## src/rtl/cls_pkg.sv

```systemverilog
// cls_pkg: shared types and constants for the PmodCLS command path.
package cls_pkg;
    typedef enum logic [2:0] {IDLE, LOAD, SHIFT, GAP, FINISH} state_t;
    localparam int DEF_CLK_DIV  = 50;
    localparam int DEF_BYTE_GAP = 4000;
    localparam int CMD_LEN      = 6;
    function automatic int clog2(input int v);
        int r;
        r = 1;
        while ((1 << r) < v) r++;
        return r;
    endfunction
endpackage

```

## src/rtl/cls_command_sender_spi_byte_tx.sv

```systemverilog
// spi_byte_tx: SPI mode-0, MSB-first 8-bit shifter with a CLK_DIV-cycle half-period counter.
module spi_byte_tx
    import cls_pkg::*;
#(
    parameter int CLK_DIV = DEF_CLK_DIV
) (
    input  logic       clk,
    input  logic       rst_n,
    input  logic       load,
    input  logic [7:0] data,
    output logic       sclk,
    output logic       mosi,
    output logic       byte_done
);
    localparam int CW = clog2(CLK_DIV);
    logic [CW-1:0] cnt;
    logic [3:0]    tog;
    logic [7:0]    sh;
    logic          active;
    logic          half;
    assign half      = active && cnt == CW'(CLK_DIV - 1);
    assign byte_done = half && tog == 4'd15;
    always_ff @(posedge clk or negedge rst_n) begin
        if (!rst_n) begin
            cnt    <= '0;
            tog    <= '0;
            sh     <= '0;
            active <= 1'b0;
            sclk   <= 1'b0;
            mosi   <= 1'b0;
        end else if (load) begin
            cnt    <= '0;
            tog    <= '0;
            sh     <= data;
            mosi   <= data[7];
            active <= 1'b1;
            sclk   <= 1'b0;
        end else if (active) begin
            cnt <= half ? '0 : cnt + 1'b1;
            if (half) begin
                sclk   <= ~sclk;
                tog    <= tog + 4'd1;
                active <= !byte_done;
                // falling edge: next bit goes out while sclk is low
                if (sclk) begin
                    sh   <= {sh[6:0], 1'b0};
                    mosi <= sh[6];
                end
            end
        end
    end
endmodule

```

## src/rtl/cls_command_sender.sv

```systemverilog
// cls_command_sender: walks the command lookup and streams each byte to the PmodCLS over SPI.
module cls_command_sender
    import cls_pkg::*;
#(
    parameter int CLK_DIV   = DEF_CLK_DIV,
    parameter int BYTE_GAP  = DEF_BYTE_GAP,
    parameter int NUM_BYTES = CMD_LEN,
    parameter int SEL_W     = 6
) (
    input  logic             clk,
    input  logic             rst_n,
    input  logic             start,
    output logic [SEL_W-1:0] sel,
    input  logic [7:0]       cmd_byte,
    output logic             busy,
    output logic             done,
    output logic             ss_n,
    output logic             sclk,
    output logic             mosi
);
    localparam int GW = clog2(BYTE_GAP);
    state_t        state, nxt;
    logic [GW-1:0] gap_cnt;
    logic          byte_done;
    logic          last_byte;
    logic          gap_end;
    assign last_byte = sel == SEL_W'(NUM_BYTES - 1);
    assign gap_end   = gap_cnt == GW'(BYTE_GAP - 1);
    spi_byte_tx #(.CLK_DIV(CLK_DIV)) u_tx (
        .clk       (clk),
        .rst_n     (rst_n),
        .load      (state == LOAD),
        .data      (cmd_byte),
        .sclk      (sclk),
        .mosi      (mosi),
        .byte_done (byte_done)
    );
    always_comb begin
        nxt = state;
        case (state)
            IDLE:    nxt = start ? LOAD : IDLE;
            LOAD:    nxt = SHIFT;
            SHIFT:   nxt = byte_done ? (last_byte ? FINISH : GAP) : SHIFT;
            GAP:     nxt = gap_end ? LOAD : GAP;
            FINISH:  nxt = IDLE;
            default: nxt = IDLE;
        endcase
    end
    always_ff @(posedge clk or negedge rst_n) begin
        if (!rst_n) state <= IDLE;
        else        state <= nxt;
    end
    // ss_n drops on acceptance so back-to-back strings are split by a single IDLE cycle
    always_ff @(posedge clk or negedge rst_n) begin
        if (!rst_n) begin
            sel     <= '0;
            busy    <= 1'b0;
            done    <= 1'b0;
            ss_n    <= 1'b1;
            gap_cnt <= '0;
        end else begin
            done    <= state == FINISH;
            gap_cnt <= state == GAP ? gap_cnt + 1'b1 : '0;
            if (state == IDLE && start) begin
                sel  <= '0;
                busy <= 1'b1;
                ss_n <= 1'b0;
            end
            if (state == GAP && gap_end) sel <= sel + 1'b1;
            if (state == FINISH) begin
                ss_n <= 1'b1;
                busy <= 1'b0;
            end
        end
    end
endmodule

```

## config.mk

```make
export PLATFORM = asap7
export DESIGN_NAME = cls_command_sender
export DESIGN_NICKNAME = d
export VERILOG_FILES = /design/src/rtl/cls_pkg.sv /design/src/rtl/cls_command_sender_spi_byte_tx.sv /design/src/rtl/cls_command_sender.sv
export SDC_FILE = /design/constraint.sdc
export NUM_CORES = 1
export LEC_CHECK = 0
export BUFFER_PORTS_ARGS = -buffer_cell BUFx2_ASAP7_75t_R
export CAP_MARGIN = 20
export CORE_MARGIN = 1
export CORE_UTILIZATION = 50
export CORNER = BC
export DETAILED_ROUTE_END_ITERATION = 6
export GPL_TIMING_DRIVEN = 1
export PLACE_DENSITY_LB_ADDON = 0.12
export RECOVER_POWER = 50
export SYNTH_ARGS = -nofsm -noshare
export SYNTH_HDL_FRONTEND = slang
export SYNTH_SLANG_ARGS = --single-unit
```

## constraint.sdc

```tcl
# times in ps, capacitances in fF
create_clock -name clk -period 440 [get_ports clk]
set_input_delay 22 -clock clk [delete_from_list [all_inputs] [get_ports clk]]
set_output_delay 22 -clock clk [all_outputs]
set_load 0.5 [all_outputs]
```

==> results.ini, run 1 <==
[route]
routedWlPerCell_um=1.602
drtAntennaViolNets=0
drt_iter0_drc=55
drt_first_pass_iters=4
vias_per_cell=6.744
drc=0
routed_wl_um=564
vias=2374

[synthesis]
yosys.area.top_type=DFFASRHQNx1
ys_seq_area_frac=0.4785
avgSynthCellArea_um2=0.1522
synth_top_area_frac=0.4785
synth-seq-cells=44
syn_area_um2=34.86
synthTopCellsByArea=DFFASRHQNx1 48%, AND2x2 5.3%, AND3x1 5.3%
syn_inst=229
synth_warnings=1
synth_cell_types=34

[worst_setup_path]
cp.required_ps=468
critPathMaxFanout=19
path_class=flip-flop to flip-flop
end_kind=flip-flop
crit_arrival_ps=250
start_kind=flip-flop

[timing]
setup_viol=0
hold-worst-slack_ps=-4.616
worst_pin_slew_ps=170.6
drv_slew=0
max_freq_ghz=4.495
hold_violations=4
post-route-period-util=0.5056
skew_ps=4.875
timing.setup.tns_ps=0
max_slew_margin=0.4670
rsz0062_at_grt=no
period_needed_ps=222.5

[status]
outcome=finished, violations left
violations=hold timing

[pwr]
switching_power_uw=60.86
ir_drop_v=0.001662
clkPwrFrac=0.440
combPwrFrac=0.068
pwr-share-seq=0.492
p_int_uw=132.8
p_per_area_nw_per_um2=4850
p_leak_uw=0.01843
switching_share=0.3142

[grt]
grt_first_pass_wirelength_um=933
grt_pass1_vias=2115
track_usage=0.06560
gr-total-overflow=0
grt_max_degree=45

[die]
top_level_ports=22
rows=30
coreArea_um2=67.36
initial_utilization=0.5175
die_h_um=10.35
die-width_um=10.35
die_area_um2=107.1

[place]
port_buffers=21
hpwl_um=399.2
gp_congestion=0.5308

[clocking]
cts_setup_buffers=0
ctsResizeCount=0
ctsHtreeMaxLevel=2
cts_tree=built
cts_root_buf=BUFx2
cts_made_buffers=5
clock_latency_ps=41
cts.sinks=44
cts.path.max_buffers=2
clk_pin_slew_worst_paths_ps=32

[job]
cap_violations=0

[cells_and_area]
fin_nets=302
syn_to_final_growth_pct=14.55
final_cell_mix=44 x DFFASRHQNx1, 44 x TIEHIx1, 28 x BUFx2, 23 x INVx1
fin_util=0.5929
n_antenna_cell=0
n_fill_cell=355
drive_gt1_frac=0.2603

[worst_hold_path]
hold_path.class=input port to async pin

==> state kept, by name, summed over array words and instances (netlist names) <==
signal and cells:
ss_n 1, done 1, u_tx.mosi 1, sel 6, busy 1, gap_cnt 12, u_tx.active 1, u_tx.sh 7
u_tx.cnt 6, u_tx.sclk 1, state 3, u_tx.tog 4
==> repair_timing <==
action | 4_1_cts | 5_1_grt
endpoints found under the setup margin | 0 | 0
hold buffers | 1 | 1
hold endpoints to repair | 1 | 1
==> path summary, 6_finish.rpt <==
kind / start / endpoint / slack (ps) / depth (start not counted)
setup / recovery: state[0]$_DFF_PN0_ / sel[4]$_DFFE_PN0P_ / 218 / 4
hold / removal: rst_n / sel[5]$_DFFE_PN0P_ / -5 / 1
setup reg to reg: state[0]$_DFF_PN0_ / sel[4]$_DFFE_PN0P_ / 218 / 4
hold reg to reg: busy$_DFFE_PN0P_ / busy$_DFFE_PN0P_ / 41 / 1
max in group asynchronous: rst_n / ss_n$_DFFE_PN1P_ / 363 / 1
min in group clk: cmd_byte[1] / u_tx.sh[1]$_DFFE_PN0P_ / 6 / 3
==> synthesized netlist by cell type (all sizes together) <==
master / number
AND2: 21
AND3: 21
AND4: 5
AND5: 3
AO21: 8
AO22: 1
AO221: 4
AO32: 1
AOI21: 2
AOI211: 2
AOI221: 1
BUF: 11
DFFASRHQN: 44
INV: 24
NAND2: 15
NAND3: 2
NOR2: 11
OA21: 3
OA31: 7
OA33: 1
OAI21: 7
OR2: 2
OR3: 10
OR4: 11
OR5: 5
TIEHI: 1
XNOR2: 2
XOR2: 4
==> kinds of logic (layout without fill, tap and decap cells) <==
| family | after synthesis | count (layout) | share of synthesized area |
|---|---|---|---|
| flops | 44 | 44 | 0.4785 |
| compound gates | 37 | 37 | 0.1468 |
| simple gates | 106 | 106 | 0.2869 |
| other cells | 1 | 44 | 0.001255 |
| buf+inv | 35 | 55 | 0.05897 |
| xor+xnor | 6 | 6 | 0.02760 |
==> power by group through the flow <==
stage | Sequential (µW) | Combinational, µW | Clock, µW
final | 95.3 | 13.2 | 85.2
after global routing | 95.4 | 14.1 | 90.5
after CTS | 95.3 | 13.0 | 86.4
after detailed placement | 98.4 | 12.7 | 0
after global placement | 98.4 | 12.7 | 0
after floorplan | 98.3 | 7.39 | 0
==> cell type report <==
class | instances | area [µm²] | share of cell area
Inverter | 24 | 1.064 | 0.02665
Tie cell | 44 | 1.925 | 0.04819
Timing Repair Buffer | 23 | 1.677 | 0.04199
Clock buffer | 6 | 0.5978 | 0.01497
Tap cell | 60 | 1.750 | 0.04381
Multi-Input combinational cell | 149 | 16.08 | 0.4027
Sequential cell | 44 | 16.68 | 0.4177
Clock inverter | 2 | 0.1604 | 0.004016
==> worst max-delay path, stage by stage (launching register included) <==
cell         delay [ps]
DFFASRHQNx1          61
INVx1                24
AND3x1               60
AND3x1               37
AO221x1              25
==> layer usage <==
| metal | vias to the layer above | routed length (µm) | global-route usage |
|---|---|---|---|
| M1 | 881 | - | - |
| M2 | 1350 | 219 | 0.1482 |
| M3 | 123 | 288 | 0.1340 |
| M4 | 20 | 38 | 0.01748 |
| M5 | 0 | 18 | 0.02089 |
| M6 | 0 | 0 | 0 |
| M7 | - | 0 | 0 |
==> through the flow <==
stage / power [µW] / hold WS (ps) / worst slack, ps / cell area [µm²] / std cells
CTS: 194.7 / 1.783 / 219.5 / 39.86 / 351
global placement: 111.1 / 38.20 / 224.6 / 39.03 / 342
floorplan: 105.7 / -3.792 / 243.3 / 36.74 / 272
global route: 200.0 / 3.356 / 213.0 / 39.93 / 352
detailed placement: 111.1 / 37.97 / 222.4 / 39.03 / 342
finish: 193.7 / -4.616 / 217.5 / 39.93 / 352
No activity file was read; power rests on OpenSTA's default activity.
==> run 2, diff against run 1 <==
--- a/config.mk
+++ b/config.mk
@@ -5,6 +5,7 @@
 export SDC_FILE = /design/constraint.sdc
 export NUM_CORES = 1
 export LEC_CHECK = 0
+export ABC_AREA = 1
 export BUFFER_PORTS_ARGS = -buffer_cell BUFx2_ASAP7_75t_R
 export CAP_MARGIN = 20
 export CORE_MARGIN = 1
==> constraint.sdc (replaced) <==
# times in ps, capacitances in fF
create_clock -name clk -period 210 [get_ports clk]
set_input_delay 10.5 -clock clk [delete_from_list [all_inputs] [get_ports clk]]
set_output_delay 10.5 -clock clk [all_outputs]
set_load 0.5 [all_outputs]
==> results.ini, run 2 <==
[status]
outcome=finished, final reports clean

[timing]
worst_pin_slew_ps=86.56
max_slew_margin=0.7295
timing.setup.tns_ps=0
period_needed_ps=194.0
max_freq_ghz=5.154
skew_ps=3.821
hold_violations=0
setup_viol=0
post-route-period-util=0.9240
drv_slew=0
rsz0062_at_grt=no

[route]
vias=2370
drt_iter0_drc=43
vias_per_cell=5.725
wl_m3_um=273
drt_first_pass_iters=2
drtAntennaViolNets=0
routedLengthm2_um=230
routed_wl_um=561
m4_length_um=44
drc=0
routedWlPerCell_um=1.355

[synthesis]
synth-seq-cells=44
synth_top_area_frac=0.4541
ys.flop_type=DFFASRHQNx1
avgSynthCellArea_um2=0.1407
synth_most_common_cell=INVx1
synth_cell_types=27
ys_seq_area_frac=0.4541
syn_area_um2=36.73
yosys.area.top_type=DFFASRHQNx1
synthTopCellsByArea=DFFASRHQNx1 45%, NAND2x1 8.8%, OAI21x1 8.3%
ys_top_cells_by_count=45 x INVx1, 44 x DFFASRHQNx1, 37 x NAND2x1
syn_inst=261
synth_warnings=1
async_flop_share=1.000

[worst_hold_path]
holdPathEnd=u_tx.mosi$_DFFE_PN0P_
hold_path.class=input port to flip-flop
min_from=cmd_byte[7]
hold_depth=5

[place]
hpwl_um=432.7
port_buffers=21
place_area_um2=42.47
gp_congestion=0.5413

[pwr]
ir_drop_v=0.002718
switching_share=0.2951
pwr-share-seq=0.518
clkPwrFrac=0.398
p_leak_uw=0.02249
p_per_area_nw_per_um2=9325
p_int_uw=289.4
combPwrFrac=0.084
switching_power_uw=121.2
totalPowerFinal_uw=410.6

[worst_setup_path]
r2r-start=state[2]$_DFF_PN0_
start_kind=flip-flop
r2r-end=u_tx.sh[6]$_DFFE_PN0P_
reg2reg_depth=8
crit_arrival_ps=220
path_class=flip-flop to flip-flop
r2r_setup_slack_ps=16
cp.required_ps=236
end_kind=flip-flop
critPathMaxFanout=7

[grt]
gr-total-overflow=0
track_usage=0.06666
grt_pass1_vias=2211
grt_first_pass_wirelength_um=976
grt_max_degree=28

[clocking]
cts_made_buffers=5
cts_setup_buffers=0
clk_pin_slew_worst_paths_ps=28
ctsHtreeMaxLevel=2
cts.path.max_buffers=2
cts_tree=built
clock_latency_ps=40
cts.sinks=44
cts_root_buf=BUFx2

[die]
initial_utilization=0.5143
rows=31
top_level_ports=22
coreArea_um2=71.41
die_h_um=10.57
die-width_um=10.57
die_area_um2=111.7

[cells_and_area]
top_register=gap_cnt
mostFrequentLayoutCell=INVx1
syn_to_final_growth_pct=19.89
n_antenna_cell=0
fin_area_um2=44.03
reg_top3=gap_cnt: 12 flops, u_tx.sh: 7 flops
drive_gt1_frac=0.2330
fin_nets=362
final_cell_mix=45 x INVx1, 44 x DFFASRHQNx1, 44 x TIEHIx1, 42 x BUFx2, 37 x NAND2x1
largest_register_ffs=12

[job]
cap_violations=0

[run 2: metrics by stage]
stage | setup WS (ps) | cells | utilization | hold WS, ps
floorplan | 25.37 | 304 | - | -15.29
finish | 15.96 | 414 | 0.6166 | 3.870
CTS | 22.07 | 414 | 0.6176 | 2.929
global route | 9.645 | 414 | 0.6166 | 2.990
global placement | 28.16 | 393 | 0.5947 | 17.89
detailed placement | 27.70 | 393 | 0.5947 | 18.61
[run 2: area by class of cell]
class	count	area [µm²]
Fill cell	398	27.38
Multi-Input combinational cell	163	17.23
Sequential cell	44	16.68
Timing Repair Buffer	45	3.426
Inverter	48	2.274
Tie cell	44	1.925
Tap cell	62	1.808
Clock buffer	8	0.6853
[run 2: per-layer routing]
| metal | vias up | share of wire | track usage |
|---|---|---|---|
| M7 | - | 0 | 0 |
| M6 | 0 | 0 | 0 |
| M5 | 0 | 0.023 | 0.01520 |
| M4 | 19 | 0.078 | 0.01862 |
| M3 | 101 | 0.49 | 0.1292 |
| M2 | 1294 | 0.41 | 0.1628 |
| M1 | 956 | - | - |
[run 2: worst max-delay path by stage]
stage | from | endpoint | slack (ps) | cells after the start
6_report | state[2]$_DFF_PN0_ | u_tx.sh[6]$_DFFE_PN0P_ | 16 | 8
5_1_grt | state[2]$_DFF_PN0_ | u_tx.sh[6]$_DFFE_PN0P_ | 10 | 8
4_1_cts | state[2]$_DFF_PN0_ | u_tx.sh[4]$_DFFE_PN0P_ | 22 | 8
3_5_place_dp | state[0]$_DFF_PN0_ | sel[5]$_DFFE_PN0P_ | 28 | 6
3_3_place_gp | state[0]$_DFF_PN0_ | sel[5]$_DFFE_PN0P_ | 28 | 6
2_1_floorplan | state[2]$_DFF_PN0_ | u_tx.sclk$_DFFE_PN0P_ | 25 | 8
[run 2: repair_timing]
item	CTS	global route
hold buffers	13	0
gates resized for setup	0	0
hold endpoints to repair	27	0
[run 2: critical path: stages (launching register included)]
cell	delay (ps)
DFFASRHQNx1	58
INVx4	12
NOR2x1	17
NAND2x2	20
INVx6	6
AOI21x1	21
BUFx3	26
OAI21x1	10
OAI21x1	6
[run 2: kinds of logic (layout without fill, tap and decap cells)]
group                  Yosys count  in the layout  share of synthesized area
buffers and inverters           53            101                    0.07384
XOR/XNOR                         6              6                    0.02620
AND/OR/NAND/NOR                100            100                     0.2699
AO/OA/AOI/OAI                   57             57                     0.1747
flip-flops                      44             44                     0.4541
other                            1             44                   0.001191
[run 2: power by group through the flow]
| stage | Clock, µW | Sequential (µW) | Combinational, µW |
|---|---|---|---|
| floorplan | 0 | 219 | 16.8 |
| global placement | 0 | 220 | 28.9 |
| detailed placement | 0 | 220 | 29.2 |
| CTS | 168 | 213 | 34.5 |
| global route | 175 | 213 | 37.0 |
| finish | 164 | 213 | 34.4 |
==> run 3, diff against run 2 <==
==> constraint.sdc (replaced) <==
# times in ps, capacitances in fF
create_clock -name clk -period 230 [get_ports clk]
set_input_delay 11.5 -clock clk [delete_from_list [all_inputs] [get_ports clk]]
set_output_delay 11.5 -clock clk [all_outputs]
set_load 0.5 [all_outputs]
==> results.ini, run 3 (same netlist as run 2, synthesis figures left out) <==
[job]
cap_violations=0

[route]
vias=2373
routedWlPerCell_um=1.440
drtAntennaViolNets=0
drt_iter0_drc=63
drc=0
routedLengthm2_um=242
routed_wl_um=589
m4_length_um=45
vias_per_cell=5.802
drt_first_pass_iters=3
wl_m3_um=282

[cells_and_area]
largest_register_ffs=12
syn_to_final_growth_pct=18.78
mostFrequentLayoutCell=INVx1
final_cell_mix=45 x INVx1, 44 x DFFASRHQNx1, 44 x TIEHIx1, 43 x BUFx2, 37 x NAND2x1
top_register=gap_cnt
fin_nets=357
drive_gt1_frac=0.2219
reg_top3=gap_cnt: 12 flops, u_tx.sh: 7 flops
n_antenna_cell=0
fin_util=0.6109
n_fill_cell=430

[pwr]
p_leak_uw=0.02167
ir_drop_v=0.003056
p_per_area_nw_per_um2=8861
totalPowerFinal_uw=386.6

[die]
die-width_um=10.57
top_level_ports=22
die_h_um=10.57
coreArea_um2=71.41
initial_utilization=0.5143
rows=31
die_area_um2=111.7

[place]
pre_cts_ws_ps=34.73
hpwl_um=430.2
gp_congestion=0.5447
port_buffers=21

[timing]
skew_ps=3.816
worst_pin_slew_ps=88.77
drv_slew=0
worst_slack_ps=21.35
max_slew_margin=0.7226
hold_violations=0
timing.setup.tns_ps=0
setup_viol=0
rsz0062_at_grt=no
max_freq_ghz=4.793
hold-worst-slack_ps=4.455
period_needed_ps=208.6
post-route-period-util=0.9072

[grt]
grt_max_degree=28
grt_first_pass_wirelength_um=995
track_usage=0.06904
grt_pass1_vias=2220
gr-total-overflow=0

[clocking]
cts.path.max_buffers=2
cts_root_buf=BUFx2
cts_setup_buffers=0
clk_pin_slew_worst_paths_ps=29
clock_latency_ps=40
ctsHtreeMaxLevel=2
cts_tree=built
cts_made_buffers=5
cts.sinks=44

[worst_setup_path]
critPathMaxFanout=18
crit_arrival_ps=236
end_kind=flip-flop
cp.required_ps=257
path_class=flip-flop to flip-flop
reg2reg_depth=7
start_kind=flip-flop

[worst_hold_path]
hold_path.class=input port to flip-flop
hold_depth=5

[status]
outcome=finished, final reports clean

## run 3: cell type report
cell class	instances	area, µm²	share of cell area
Inverter	48	2.274	0.05214
Timing Repair Buffer	40	2.960	0.06785
Sequential cell	44	16.68	0.3824
Tap cell	62	1.808	0.04144
Multi-Input combinational cell	163	17.23	0.3951
Clock inverter	1	0.07290	0.001671
Tie cell	44	1.925	0.04412
Clock buffer	7	0.6707	0.01537
## run 3: metrics by stage
stage	instances	area, µm²
global placement	386	41.86
global route	409	43.62
CTS	409	43.70
detailed placement	386	41.86
floorplan	304	38.61
finish	409	43.62
## run 3: path summary, 6_finish.rpt
kind | startpoint | to | slack, ps
hold / removal | cmd_byte[7] | u_tx.mosi$_DFFE_PN0P_ | 4
hold reg to reg | u_tx.sh[0]$_DFFE_PN0P_ | u_tx.sh[0]$_DFFE_PN0P_ | 38
setup / recovery | state[2]$_DFF_PN0_ | u_tx.sh[6]$_DFFE_PN0P_ | 21
max in group asynchronous | rst_n | gap_cnt[9]$_DFF_PN0_ | 176
setup reg to reg | state[2]$_DFF_PN0_ | u_tx.sh[6]$_DFFE_PN0P_ | 21
min in group asynchronous | rst_n | ss_n$_DFFE_PN1P_ | 10
## run 3: critical path, cell delays in order, from the launching register on
cell and delay (ps):
DFFASRHQNx1 59, INVx4 12, NOR2x1 18, NAND2x2 30, INVx6 8, BUFx3 27
OA21x2 26, OAI21x1 9
## run 3: power breakdown
part	total, µW	internal (µW)	switching [µW]
logic	32.5	12.2	20.3
clock network	160	67.0	92.9
registers	194	193	1.58
## run 3: repair_timing
item,in CTS,in global routing
hold endpoints to repair,38,0
hold buffers,15,0
gates resized for setup,0,0
## run 3: metal layers
layer / share of wire / track usage / vias up
M7: 0 / 0 / -
M6: 0 / 0 / 0
M5: 0.031 / 0.01938 / 0
M4: 0.076 / 0.02337 / 21
M3: 0.48 / 0.1312 / 81
M2: 0.41 / 0.1647 / 1325
M1: - / - / 946
